File: config.mk
export PLATFORM = asap7
export DESIGN_NAME = pal_device
export DESIGN_NICKNAME = d
export VERILOG_FILES = /design/src/rtl/pal_pkg.sv /design/src/rtl/pal_term.sv /design/src/rtl/pal_device.sv
export SDC_FILE = /design/constraint.sdc
export NUM_CORES = 1
export LEC_CHECK = 0
export ABC_AREA = 1
export BUFFER_PORTS_ARGS = -buffer_cell BUFx2_ASAP7_75t_R
export CORE_ASPECT_RATIO = 1.25
export CORE_UTILIZATION = 62
export CORNER = TC
export DETAILED_ROUTE_END_ITERATION = 12
export PLACE_DENSITY = 0.83
export SETUP_SLACK_MARGIN = 30.0
export SYNTH_ARGS = -nofsm -noshare
export SYNTH_HDL_FRONTEND = slang
export SYNTH_SLANG_ARGS = --single-unit
export TNS_END_PERCENT = 5
File: constraint.sdc
# times in ps, capacitances in fF
create_clock -name clk -period 370 [get_ports clk]
set_clock_uncertainty 5 [all_clocks]
set_input_delay 55.5 -clock clk [delete_from_list [all_inputs] [get_ports clk]]
set_output_delay 55.5 -clock clk [all_outputs]
set_load 1 [all_outputs]
File: src/rtl/pal_pkg.sv
// Shared sizes, default fuse map and mode-register bit positions for the PAL.
package pal_pkg;

  localparam int unsigned NUM_IN        = 4;
  localparam int unsigned NUM_OUT       = 2;
  localparam int unsigned TERMS_PER_OUT = 4;
  localparam int unsigned FUSE_W        = 2 * NUM_IN;
  localparam int unsigned NUM_TERMS     = NUM_OUT * TERMS_PER_OUT;
  localparam int unsigned ADDR_W        = $clog2(NUM_TERMS);

  // Mode register: [1:0] registered-mode per output, [3:2] invert per output.
  localparam int unsigned MODE_W        = 2 * NUM_OUT;
  localparam int unsigned MODE_REG_LSB  = 0;
  localparam int unsigned MODE_INV_LSB  = NUM_OUT;

  typedef logic [FUSE_W-1:0] fuse_row_t;

  // Output 0 = (in0&in1)|(in2&in3); output 1 = in0 ^ in1.
  localparam fuse_row_t DEFAULT_FUSES [NUM_TERMS] = '{
    8'h05, 8'h50, 8'h00, 8'h00,
    8'h09, 8'h06, 8'h00, 8'h00
  };

endpackage : pal_pkg

File: src/rtl/pal_term.sv
// One PAL product term: AND of the literals selected by its fuse row.
module pal_term
  import pal_pkg::*;
(
  input  logic [NUM_IN-1:0] in_i,
  input  logic [FUSE_W-1:0] fuse_i,
  output logic              term_o
);

  logic [NUM_IN-1:0] lit_ok;

  // A literal pair passes unless a connected polarity disagrees with the input;
  // connecting both polarities therefore always fails the pair.
  for (genvar i = 0; i < NUM_IN; i++) begin : g_lit
    assign lit_ok[i] = (~fuse_i[2*i]   |  in_i[i]) &
                       (~fuse_i[2*i+1] | ~in_i[i]);
  end

  // An unprogrammed (all-clear) row is forced to 0 rather than the empty AND.
  always_comb begin
    term_o = (&lit_ok) & (|fuse_i);
  end

endmodule : pal_term

File: src/rtl/pal_device.sv
// Small programmable array logic device: 8 fuse-programmable product terms,
// two OR outputs with optional inversion and optional output register.
module pal_device
  import pal_pkg::*;
(
  input  logic               clk,
  input  logic               rst,
  input  logic [NUM_IN-1:0]  inputs,
  output logic [NUM_OUT-1:0] outputs,
  input  logic               cfg_we,
  input  logic [ADDR_W-1:0]  cfg_addr,
  input  logic [FUSE_W-1:0]  cfg_data,
  input  logic               mode_we,
  input  logic [MODE_W-1:0]  mode_data
);

  fuse_row_t          fuse_q [NUM_TERMS];
  fuse_row_t          fuse_d [NUM_TERMS];
  logic [MODE_W-1:0]  mode_q, mode_d;
  logic [NUM_OUT-1:0] out_q, out_d;

  logic [NUM_TERMS-1:0] term;
  logic [NUM_OUT-1:0]   sum;
  logic [NUM_OUT-1:0]   pre;
  logic [NUM_OUT-1:0]   registered;
  logic [NUM_OUT-1:0]   invert;

  // Product-term array.
  for (genvar t = 0; t < NUM_TERMS; t++) begin : g_term
    pal_term u_term (
      .in_i   (inputs),
      .fuse_i (fuse_q[t]),
      .term_o (term[t])
    );
  end

  assign registered = mode_q[MODE_REG_LSB +: NUM_OUT];
  assign invert     = mode_q[MODE_INV_LSB +: NUM_OUT];

  // OR each output's terms, then apply optional inversion.
  always_comb begin
    sum = '0;
    for (int o = 0; o < NUM_OUT; o++) begin
      sum[o] = |term[o*TERMS_PER_OUT +: TERMS_PER_OUT];
    end
    pre = sum ^ invert;
  end

  // Next-state for fuse rows, mode register and output flops.
  always_comb begin
    for (int t = 0; t < NUM_TERMS; t++) begin
      fuse_d[t] = fuse_q[t];
    end
    mode_d = mode_q;
    out_d  = pre;
    if (cfg_we) begin
      fuse_d[cfg_addr] = cfg_data;
    end
    if (mode_we) begin
      mode_d = mode_data;
    end
  end

  // Configuration and output registers; reset restores the default map.
  always_ff @(posedge clk or posedge rst) begin
    if (rst) begin
      for (int t = 0; t < NUM_TERMS; t++) begin
        fuse_q[t] <= DEFAULT_FUSES[t];
      end
      mode_q <= '0;
      out_q  <= '0;
    end else begin
      for (int t = 0; t < NUM_TERMS; t++) begin
        fuse_q[t] <= fuse_d[t];
      end
      mode_q <= mode_d;
      out_q  <= out_d;
    end
  end

  // Per-output select between combinational and registered path.
  always_comb begin
    outputs = (registered & out_q) | (~registered & pre);
  end

endmodule : pal_device

* After elaboration in Yosys (flattened, before gate mapping)
Index checks and enable logic that the tools add are counted.
Word-level totals: register bits after elaboration 70, bits in writable memories 0, latch bits 0, memories 0, output and inout bits 2, bits in read-only memories 0
Operators by class: multiply operators 0, multiplexer cells 3, order comparisons 2, reductions and logical operators 19, equal/unequal tests 0, bitwise gates (word level) 178, add/sub/neg operators 0, divide/modulo/power cells 0, shift-type cells 0
Operator list (number):
- $not A1 Y1 | 68
- $bwmux W64 | 1
- $or A1 B1 Y1 | 64
- $reduce_or A8 Y1 | 8
- $and A1 B1 Y1 | 40
- $reduce_and A4 Y1 | 8
- $demux W8 S3 | 1
- $mux W8 | 1
- $reduce_or A4 Y1 | 2
- $and A2 B2 Y2 | 2
- $ge A4 B4 Y1 const B | 1
- $lt A4 B1 Y1 const B | 1
- $not A3 Y4 | 1
- $not A2 Y2 | 1
- $or A2 B2 Y2 | 1
- $xor A2 B2 Y2 | 1
- $logic_and A1 B1 Y1 | 1

* Logic depth before layout (Yosys ltp)
Gate-level depths: netlist of run 1.
depth in word-level cells 9, depth in mapped cells 10, gate-level depth less buffers 10

* By module
A second synthesis of run 1 with hierarchy kept.
Second synthesis, totals: cell total of the unflattened synthesis 546, area total of the unflattened synthesis 66.791 um^2
By module, submodules not included:
- pal_device | cells each 322, instances 1, area an instance 47.312 um^2
- pal_term | cells each 28, instances 8, area an instance 2.435 um^2

* Worst setup path before layout of run 1
No wires, ideal clock.
kind reg2out, start register fuse_q[28] (netlist name), end output port outputs[1], path slack 94.7 ps, buffers on the path 0, arrival 214.8 ps, cell stages (with the launch flop) 10, required time 309.5 ps, cells stage by stage DFFASRHQNx1 NAND2x1 NOR2x1 NAND2x1 INVx1 NOR3x1 NOR2x1 AOI21x1 OAI21x1 NAND2x2
On the way: cells in the longest elaborated chain, start to end 9, elaborated cells on any way between the ends 10, those cells by class bitwise (7); reduce/logical (3)
RTL lines:
- from (decl) | line pal_device.sv:17 | fuse_row_t fuse_q [NUM_TERMS];
- from (signal, indexed assignment) | line pal_device.sv:68 | fuse_q[t] <= DEFAULT_FUSES[t];
- from (signal, indexed assignment) | line pal_device.sv:74 | fuse_q[t] <= fuse_d[t];
- $not A1 Y1 | line pal_term.sv:15 | assign lit_ok[i] = (~fuse_i[2*i] | in_i[i]) &
- $or A1 B1 Y1 | line pal_term.sv:15
- $and A1 B1 Y1 | line pal_term.sv:15
- $reduce_and A4 Y1 | line pal_term.sv:21 | term_o = (&lit_ok) & (|fuse_i);
- $and A1 B1 Y1 (*) | line pal_term.sv:21
- $reduce_or A4 Y1 (*) | line pal_device.sv:44 | sum[o] = |term[o*TERMS_PER_OUT +: TERMS_PER_OUT];
- $xor A2 B2 Y2 (*) | line pal_device.sv:46 | pre = sum ^ invert;
- $and A2 B2 Y2 (*) | line pal_device.sv:83 | outputs = (registered & out_q) | (~registered & pre);
- $or A2 B2 Y2 (*) | line pal_device.sv:83
- to (decl) | line pal_device.sv:9 | output logic [NUM_OUT-1:0] outputs,
Every way passes the cells marked *; elsewhere a longest branch is shown, timed or not.

* Worst setup path in the final report of run 1
start register fuse_q[29] (netlist name), end output port outputs[1]
On the way: cells in the longest elaborated chain, start to end 9, elaborated cells on any way between the ends 10, those cells by class bitwise (7); reduce/logical (3)
RTL lines:
- $not A1 Y1 | line pal_term.sv:16 | (~fuse_i[2*i+1] | ~in_i[i]);
- $or A1 B1 Y1 | line pal_term.sv:16
- $and A1 B1 Y1 | line pal_term.sv:15
- $reduce_and A4 Y1 | line pal_term.sv:21
- $and A1 B1 Y1 (*) | line pal_term.sv:21
- $reduce_or A4 Y1 (*) | line pal_device.sv:44
- $xor A2 B2 Y2 (*) | line pal_device.sv:46
- $and A2 B2 Y2 (*) | line pal_device.sv:83
- $or A2 B2 Y2 (*) | line pal_device.sv:83
Marked as above.

==> results of run 1 <==
[area by class of cell]
class                           instances  area [µm²]
Tap cell                               84       2.449
Multi-Input combinational cell        349       33.62
Fill cell                             549       28.72
Timing Repair Buffer                   63       5.220
Clock buffer                           14       1.648
Clock inverter                          2      0.1458
Inverter                               45       2.085
Sequential cell                        70       26.54
Tie cell                               70       3.062
[sequential cells by signal, summed over array words and instances (netlist names)]
name    flops
fuse_q     64
mode_q      4
out_q       2
[worst min path at each step]
| stage | start | end | slack (ps) | depth (start not counted) |
|---|---|---|---|---|
| 3_3_place_gp | fuse_q[37] | fuse_q[37] | 72 | 2 |
| 6_report | mode_data[3] | mode_q[3] | 6 | 2 |
| 5_1_grt | mode_data[3] | mode_q[3] | 3 | 2 |
| 2_1_floorplan | mode_data[1] | mode_q[1] | 58 | 1 |
| 4_1_cts | mode_data[3] | mode_q[3] | 5 | 2 |
| 3_5_place_dp | fuse_q[53] | fuse_q[53] | 73 | 2 |
[metrics by stage]
stage	TNS, ps	util (%)
6_report	0	72.25
3_5_place_dp	0	67.89
5_1_grt	-20.99	72.25
2_1_floorplan	0	-
3_3_place_gp	0	67.89
4_1_cts	0	72.08
[cells in the final DEF, fill, tap and decap left out, types with 6 or more instances in the layout]
cell and count:
NAND3x1 8, AOI22x1 6, OA21x2 18, NAND2x1 121, NAND2x2 14, NOR2x1 86, BUFx4 9, AO21x1 50
INVx1 40, BUFx2 26, OAI21x1 13, DFFASRHQNx1 70, BUFx3 38, TIEHIx1 70, AOI21x1 9, NOR3x1 6
[power breakdown]
part	internal (µW)	switching, µW
Clock	82.5	78.2
Combinational	123	134
Sequential	249	48.6
Total	455	261
[kinds of logic after synthesis]
group,count (synthesis),share of synthesized area [%]
DFF,70,40.80
AOI/OAI and AO/OA,96,14.84
and+or+nand+nor,253,36.85
buffers and inverters,69,7.442
other,1,0.06725
[worst max-delay path, stage by stage (launching register included)]
cell and delay [ps]:
DFFASRHQNx1 71, NAND2x1 21, NOR2x1 16, NAND2x1 20, INVx1 15, NOR3x1 19
NOR2x1 15, AOI21x1 17, OAI21x1 16, NAND2x2 12, BUFx2 19
[synth_stat cells (all sizes together)]
library cell / count / share of area, %
TIEHI: 1 / 0.067
INV: 45 / 3.2
BUF: 24 / 4.3
DFFASRHQN: 70 / 41
NOR2: 86 / 12
AOI21: 9 / 1.6
AO21: 50 / 6.7
OR3: 4 / 0.54
OA21: 18 / 2.8
OR2: 5 / 0.67
AND3: 4 / 0.54
OAI21: 13 / 2.3
NAND2: 135 / 19
AND2: 5 / 0.67
NAND3: 8 / 2.0
NOR3: 6 / 1.5
AOI22: 6 / 1.3
[repair_timing]
item                                   CTS  global route
gates resized for setup                  0             0
setup buffers                           29             2
setup endpoints to repair                2             2
endpoints found under the hold margin    0             0
pin swaps                                6             3
cloned                                   0             0
[routing by layer]
layer | share of wire [%] | track usage [%] | up-vias
M1 | - | - | 1692
M3 | 53 | 23.11 | 294
M5 | 1.9 | 3.092 | 0
M4 | 12 | 2.300 | 21
M2 | 33 | 24.19 | 2458
M7 | 0 | 0 | -
M6 | 0 | 0 | 0
==> flow_metrics.env, run 1 <==
export IMPL_period_needed_ps=366.1
export IMPL_cts_buffers=9
export IMPL_ff2ff_path_depth=8
export IMPL_fin_area_um2=74.77
export IMPL_fin_cells=697
export IMPL_initial_core_util_pct=62.85
export IMPL_clock_path_buffers=2
export IMPL_p_leak_uw=0.04615
export IMPL_finalHoldViolations=0
export IMPL_grt_usage_pct=10.83
export IMPL_vias_per_cell=6.406
export IMPL_worstSetupStartpoint="fuse_q[29]"
export IMPL_period_share_pct=98.95
export IMPL_root_buffer="BUFx4"
export IMPL_synth_seq_cells=70
export IMPL_netlist_area_um2=65.04
export IMPL_io_pins=25
export IMPL_worstPathRequired_ps=310
export IMPL_row_count=42
export IMPL_fp_dieW_um=11.16
export IMPL_r2r_slack_ps=128
export IMPL_cp_max_fo=3
export IMPL_drive_above_1_share_pct=20.55
export IMPL_wl_um=1252
export IMPL_worstPathArrival_ps=306
export IMPL_p_total_uw=715.6
export IMPL_fp_dieH_um=13.45
export IMPL_n_antenna_cell=0
export IMPL_hold_buffers=0
export IMPL_ys_types=23
export IMPL_slew_headroom_pct=47.16
export IMPL_rr_startpoint="fuse_q[46]"
export IMPL_die_area_um2=150.1
export IMPL_dr_wl_m3_um=663
export IMPL_fmax_ghz=2.731
export IMPL_dr_pass1_iters=3
export IMPL_drt_antenna_violating_nets=0
export IMPL_irDropWorstVdd_mv=4.444
export IMPL_routedLengthm2_um=419
export IMPL_synth_area_per_cell_um2=0.1330
export IMPL_io_buffers=24
export IMPL_gr_total_overflow=0
export IMPL_max_cap_violations=0
export IMPL_finalSetupViolations=0
export IMPL_place_area_um2=70.26
export IMPL_hpwl_um=900
export IMPL_dp_worst_setup_slack_ps=28.49
export IMPL_synthCells=489
export IMPL_slew_viol_final=0
export IMPL_grt_pass1_wl_um=2022
export IMPL_outcome="complete, no violations"
export IMPL_wl_per_cell_um=1.796
export IMPL_hold_path_class="input pin to flop"
export IMPL_clkSinkCount=70
export IMPL_core_area_um2=103.5
export IMPL_setup_slack_ps=3.895
export IMPL_end_kind="primary output"
export IMPL_powerDensity_mw_per_mm2=9571
export IMPL_areaGrowthSynthToFinish_pct=14.95
export IMPL_insertion_delay_ps=63
export IMPL_cts_htree_levels=3
export IMPL_m4WireLength_um=144
export IMPL_hold_ws_ps=6.087
export IMPL_grt_pass1_vias=4095
export IMPL_rsz0062_at_grt="true"
export IMPL_dp_cells=650
export IMPL_startpoint_type="flop"
export IMPL_worst_slew_pin_slew_ps=169.1
export IMPL_drc_errors=0
export IMPL_ys_seq_area_share_pct=40.80
export IMPL_path_clk_slew_ps=23
export IMPL_endpoint="outputs[1]"
export IMPL_gp_congestion=0.5798
export IMPL_critical_path_class="flop to primary output"
export IMPL_cts_tree="done"
export IMPL_r2r_end="out_q[0]"
export IMPL_vias=4465
export IMPL_yosysWarnings=1
export IMPL_fin_nets=631
export IMPL_grt_max_degree=35
export IMPL_drt_iter0_drc=53
Note: power is estimated with default switching activity, not from simulation.
==> run 2: changes to the inputs <==
--- a/config.mk
+++ b/config.mk
@@ -11,9 +11,11 @@
 export CORE_UTILIZATION = 62
 export CORNER = TC
 export DETAILED_ROUTE_END_ITERATION = 12
-export PLACE_DENSITY = 0.83
+export PLACE_DENSITY = 0.82
 export SETUP_SLACK_MARGIN = 30.0
 export SYNTH_ARGS = -nofsm -noshare
 export SYNTH_HDL_FRONTEND = slang
+export SYNTH_HIERARCHICAL = 1
+export SYNTH_MINIMUM_KEEP_SIZE = 0
 export SYNTH_SLANG_ARGS = --single-unit
 export TNS_END_PERCENT = 5
==> run 2 against run 1 <==
Effect of this change:
- critical path depth did not move
- worst setup slack got worse by 2.6 ps
- core utilization fell by 0.62 points
- clock power shrank 4%
- die area rose by 2.2%
- hold slack got worse by 0.64 ps
- flip-flop and latch count unchanged
- register-to-register slack better by 2 ps
- count of clock-buffer cells in the layout did not move
- critical path type unchanged
- largest cell class unchanged
- highest routed layer unchanged
==> flow_metrics.env, run 2 <==
export IMPL_outcome="complete, no violations"
export IMPL_largest_register="fuse_q"
export IMPL_grt_pass1_vias=4095
export IMPL_cp_max_fo=3
export IMPL_die_area_um2=153.5
export IMPL_synth_seq_cells=70
export IMPL_synth_ff_type="DFFASRHQNx1"
export IMPL_io_buffers=24
export IMPL_rr_startpoint="fuse_q[24]"
export IMPL_drt_antenna_violating_nets=0
export IMPL_yosysMostFrequentCell="NOR2x1"
export IMPL_max_cap_violations=0
export IMPL_yosysTopAreaCell="DFFASRHQNx1"
export IMPL_slew_viol_final=0
export IMPL_period_share_pct=99.66
export IMPL_vias_per_cell=5.760
export IMPL_initial_core_util_pct=63.78
export IMPL_drive_above_1_share_pct=25.73
export IMPL_cts_htree_levels=3
export IMPL_gr_total_overflow=0
export IMPL_tns_ps=0
export IMPL_fillCellCount=598
export IMPL_grt_usage_pct=9.577
export IMPL_fp_dieH_um=13.60
export IMPL_synthCells=546
export IMPL_final_common_cell="NOR2x1"
export IMPL_worstPathArrival_ps=308
export IMPL_row_count=42
export IMPL_powerDensity_mw_per_mm2=8978
export IMPL_cts_buffers=9
export IMPL_finalSetupViolations=0
export IMPL_m4WireLength_um=64
export IMPL_drc_errors=0
export IMPL_worst_slew_pin_slew_ps=144.5
export IMPL_n_antenna_cell=0
export IMPL_dr_pass1_iters=4
export IMPL_seq_area_um2=26.54
export IMPL_ys_types=20
export IMPL_slew_headroom_pct=54.86
export IMPL_worstSetupStartpoint="fuse_q[63]"
export IMPL_cts_tree="done"
export IMPL_worstPathRequired_ps=310
export IMPL_gp_congestion=0.5452
export IMPL_clock_path_buffers=2
export IMPL_drt_iter0_drc=77
export IMPL_top_regs="fuse_q x64, mode_q x4, out_q x2"
export IMPL_rsz0062_at_grt="true"
export IMPL_clkSinkCount=70
export IMPL_grt_max_degree=29
export IMPL_dr_wl_m3_um=634
export IMPL_path_clk_slew_ps=22
export IMPL_largest_reg_flops=64
export IMPL_fp_dieW_um=11.28
export IMPL_fin_cells=733
export IMPL_critical_path_class="flop to primary output"
export IMPL_insertion_delay_ps=63
export IMPL_synth_top_cells_by_area="DFFASRHQNx1 (40%), NOR2x1 (21%), AO21x1 (7.3%)"
export IMPL_p_leak_uw=0.04668
export IMPL_yosysWarnings=40
export IMPL_hp_start="mode_data[0]"
export IMPL_wl_um=1101
export IMPL_areaGrowthSynthToFinish_pct=12.29
export IMPL_fin_nets=669
export IMPL_finalHoldViolations=0
export IMPL_netlist_area_um2=66.79
export IMPL_synth_top_cell_area_share_pct=39.73
export IMPL_startpoint_type="flop"
export IMPL_hold_path_class="input pin to flop"
export IMPL_dp_cells=718
export IMPL_io_pins=25
export IMPL_ys_seq_area_share_pct=39.73
export IMPL_period_needed_ps=368.7
export IMPL_fmax_ghz=2.712
export IMPL_hpwl_um=833.5
export IMPL_irDropWorstVdd_mv=3.912
export IMPL_synth_common_cells="NOR2x1 (162), INVx1 (90), DFFASRHQNx1 (70)"
export IMPL_wl_per_cell_um=1.502
export IMPL_end_kind="primary output"
export IMPL_core_area_um2=104.7
export IMPL_routedLengthm2_um=368
export IMPL_synth_area_per_cell_um2=0.1223
export IMPL_async_flop_share_pct=100.0
export IMPL_root_buffer="BUFx4"
export IMPL_layout_common_cells="NOR2x1 (162), DFFASRHQNx1 (70), TIEHIx1 (70)"
export IMPL_multiInputGateArea_um2=32.28
export IMPL_vias=4222
export IMPL_grt_pass1_wl_um=1833
## run 2: what timing repair did
| action | CTS | global route |
|---|---|---|
| hold buffers | 0 | 0 |
| setup buffers | 1 | 0 |
| gates resized for setup | 21 | 4 |
| pin swaps | 3 | 0 |
| endpoints found under the setup margin | 2 | 2 |
## run 2: cells by family (layout without fill, tap and decap cells)
family	after synthesis	count (layout)	share of synthesized area [%]
buf+inv	137	171	11.88
flops	70	70	39.73
other cells	1	70	0.06549
xor+xnor	2	2	0.4802
compound gates	70	70	9.518
simple gates	266	266	38.33
## run 2: layout make-up
class	instances	area share, %
flip-flops and latches	70	35.38
multi-input cells	338	43.04
clock buffers	14	2.197
tie cells	70	4.082
repair buffers	29	2.916
inverters	128	9.117
well taps	84	3.266
## run 2: metal layers
| layer | share of wire [%] | GRT usage, % |
|---|---|---|
| M2 | 33 | 18.73 |
| M3 | 58 | 22.14 |
| M4 | 5.8 | 2.438 |
| M5 | 3.1 | 2.909 |
| M6 | 0 | 0 |
| M7 | 0 | 0 |
## run 2: report_power, final
group	internal, µW	leakage, µW	switching (µW)
registers	238	0.0117	16.9
logic	103	0.0329	162
clock network	80.4	0.00206	73.4
total	421	0.0467	252
## run 2: through the flow
step / utilization, % / total power, µW / setup slack, ps / instance area [µm²] / hold slack, ps
2_1_floorplan: - / 484.4 / 105.7 / 69.82 / 57.65
3_3_place_gp: 69.62 / 515.2 / 30.31 / 72.90 / 68.15
3_5_place_dp: 69.62 / 519.0 / 25.40 / 72.90 / 68.15
4_1_cts: 71.57 / 675.4 / 0.4833 / 74.94 / 4.392
5_1_grt: 71.62 / 698.8 / -14.43 / 75.00 / 1.488
6_report: 71.62 / 673.4 / 1.256 / 75.00 / 5.449
## run 2: path summary, 6_finish.rpt
| check | endpoint | slack (ps) | depth (start not counted) |
|---|---|---|---|
| min reg2reg | fuse_q[19] | 68 | 2 |
| max in group asynchronous | fuse_q[60] | 252 | 3 |
| max reg2reg | out_q[1] | 130 | 9 |
| min in group asynchronous | fuse_q[47] | 17 | 2 |
| max | outputs[0] | 1 | 10 |
| min | mode_q[0] | 5 | 2 |
## run 2: worst max-delay path, stage by stage (launching register included)
cell         delay (ps)
DFFASRHQNx1          63
INVx2                17
AND2x2               22
NOR2x1               13
NAND2x1              17
NOR3x1               17
NOR2x1               15
NAND2x1              12
XOR2x2               36
AOI21x1              10
BUFx2                22
==> run 3: changes to the inputs <==
--- a/config.mk
+++ b/config.mk
@@ -7,12 +7,12 @@
 export LEC_CHECK = 0
 export ABC_AREA = 1
 export BUFFER_PORTS_ARGS = -buffer_cell BUFx2_ASAP7_75t_R
-export CORE_ASPECT_RATIO = 1.25
 export CORE_UTILIZATION = 62
 export CORNER = TC
 export DETAILED_ROUTE_END_ITERATION = 12
 export PLACE_DENSITY = 0.82
 export SETUP_SLACK_MARGIN = 30.0
+export SKIP_LAST_GASP = 1
 export SYNTH_ARGS = -nofsm -noshare
 export SYNTH_HDL_FRONTEND = slang
 export SYNTH_HIERARCHICAL = 1
==> run 3 against run 2 <==
Effect of this change:
- the flow now finishes with violations (setup timing)
- die area is 0.17% lower
- first-iteration DRC count decreased by 48%
- register-to-register slack worse by 4 ps
- core utilization is 1.2 points lower
- flip-flop and latch count did not move
- sequential power about the same
- routed wire length increased by 0.45%
- total power decreased by 5.6%
- combinational power hardly changed
- largest cell class unchanged
==> flow_metrics.env, run 3 (same netlist as run 2, synthesis figures left out) <==
export IMPL_n_antenna_cell=0
export IMPL_largest_register="fuse_q"
export IMPL_wl_per_cell_um=1.519
export IMPL_vias_per_cell=5.823
export IMPL_fillCellCount=587
export IMPL_worst_slew_pin_slew_ps=149.2
export IMPL_layout_common_cells="NOR2x1 (162), DFFASRHQNx1 (70), TIEHIx1 (70)"
export IMPL_period_share_pct=101.4
export IMPL_irDropWorstVdd_mv=3.763
export IMPL_dr_pass1_iters=5
export IMPL_gp_congestion=0.5238
export IMPL_top_regs="fuse_q x64, mode_q x4, out_q x2"
export IMPL_drc_errors=0
export IMPL_fin_area_um2=74.50
export IMPL_setup_slack_ps=-5.133
export IMPL_startpoint_type="flop"
export IMPL_rr_startpoint="fuse_q[10]"
export IMPL_rsz0062_at_grt="true"
export IMPL_worstPathRequired_ps=310
export IMPL_critical_path_class="flop to primary output"
export IMPL_clkSinkCount=70
export IMPL_slew_headroom_pct=53.38
export IMPL_slew_viol_final=0
export IMPL_powerDensity_mw_per_mm2=8535
export IMPL_cp_max_fo=3
export IMPL_die_area_um2=153.2
export IMPL_fin_cells=728
export IMPL_areaGrowthSynthToFinish_pct=11.55
export IMPL_grt_usage_pct=9.499
export IMPL_grt_pass1_wl_um=1833
export IMPL_root_buffer="BUFx2"
export IMPL_drt_antenna_violating_nets=0
export IMPL_worstPathArrival_ps=315
export IMPL_grt_pass1_vias=4027
export IMPL_final_common_cell="NOR2x1"
export IMPL_drive_above_1_share_pct=26.38
export IMPL_core_area_um2=105.8
export IMPL_grt_max_degree=32
export IMPL_clock_path_buffers=2
export IMPL_dp_cells=709
export IMPL_io_pins=25
export IMPL_end_kind="primary output"
export IMPL_path_clk_slew_ps=35
export IMPL_drt_iter0_drc=40
export IMPL_hpwl_um=796.1
export IMPL_finalSetupViolations=1
export IMPL_gr_total_overflow=0
export IMPL_cts_htree_levels=3
export IMPL_violations="setup timing"
export IMPL_fmax_ghz=2.666
export IMPL_insertion_delay_ps=65
export IMPL_io_buffers=24
export IMPL_worstSetupStartpoint="fuse_q[10]"
export IMPL_max_cap_violations=0
export IMPL_seq_area_um2=26.54
export IMPL_vias=4239
export IMPL_multiInputGateArea_um2=32.28
export IMPL_row_count=38
export IMPL_place_area_um2=72.58
export IMPL_p_leak_uw=0.04604
export IMPL_cts_tree="done"
export IMPL_hold_path_class="input pin to asynchronous set/reset pin"
export IMPL_initial_core_util_pct=63.12
export IMPL_fp_dieW_um=12.38
export IMPL_fp_dieH_um=12.38
export IMPL_r2r_slack_ps=126
export IMPL_outcome="complete, but fails checks"
export IMPL_period_needed_ps=375.1
export IMPL_wl_um=1106
export IMPL_largest_reg_flops=64
export IMPL_cts_buffers=9
export IMPL_fin_nets=672
export IMPL_finalHoldViolations=0
run 3: changes by cell type in the layout (fill, tap and decap cells not counted):
cell / delta
INVx3: +1
BUFx2: +14
BUFx10: -1
BUFx8: -1
INVx2: +2
INVx1: -2
BUFx3: -1
BUFx4: -9
run 3: path summary, 6_finish.rpt:
| path | to | cells past startpoint |
|---|---|---|
| worst min register to register | fuse_q[11] | 2 |
| max in group asynchronous | fuse_q[47] | 3 |
| min in group clk | mode_q[1] | 2 |
| worst min-delay path | out_q[1] | 2 |
| worst max-delay path | outputs[1] | 11 |
| worst max register to register | out_q[1] | 10 |
run 3: layout make-up:
class	count	share of cell area [%]
inverter	128	9.217
sequential	70	35.62
clock inverter	1	0.09785
clock buffer	13	1.448
tap	76	2.975
multi-input combinational	338	43.33
tie	70	4.110
timing repair buffer	32	3.209
run 3: what timing repair did:
| item | in CTS | in global routing |
|---|---|---|
| setup buffers | 0 | 1 |
| hold buffers | 3 | 1 |
| setup endpoints to repair | 2 | 2 |
| gates resized for setup | 11 | 16 |
| hold endpoints to repair | 3 | 1 |
| pin swaps | 1 | 0 |
run 3: per-layer routing:
| metal | routed length, µm | GRT usage, % | part of all wire, % |
|---|---|---|---|
| M2 | 412 | 21.02 | 37 |
| M3 | 585 | 20.53 | 53 |
| M4 | 82 | 1.763 | 7.4 |
| M5 | 26 | 2.994 | 2.4 |
| M6 | 0 | 0 | 0 |
| M7 | 0 | 0 | 0 |
run 3: worst max-delay path: stages, from the launching register on:
cell	delay (ps)
DFFASRHQNx1	66
INVx2	15
INVx1	11
NOR2x1	12
NOR2x1	15
NAND2x1	15
NOR3x1	17
NOR2x1	16
NAND2x1	13
XOR2x2	36
AOI21x1	10
BUFx2	22
run 3: through the flow:
stage	power [µW]	hold slack, ps	utilization, %	worst slack [ps]	TNS (ps)
2_1_floorplan	484.4	57.65	-	105.7	0
3_3_place_gp	512.3	68.45	68.59	27.74	0
3_5_place_dp	516.8	68.09	68.59	21.53	0
4_1_cts	633.3	2.569	70.03	-5.354	-10.62
5_1_grt	660.9	10.05	70.41	-18.81	-37.47
6_report	635.9	13.62	70.41	-5.133	-5.133
run 3: power breakdown:
group	total (µW)	switching, µW	leakage, µW	internal [µW]
registers	254	17.2	0.0117	237
logic	264	160	0.0331	103
clock network	118	73.2	0.00120	44.6
total	636	251	0.0460	385
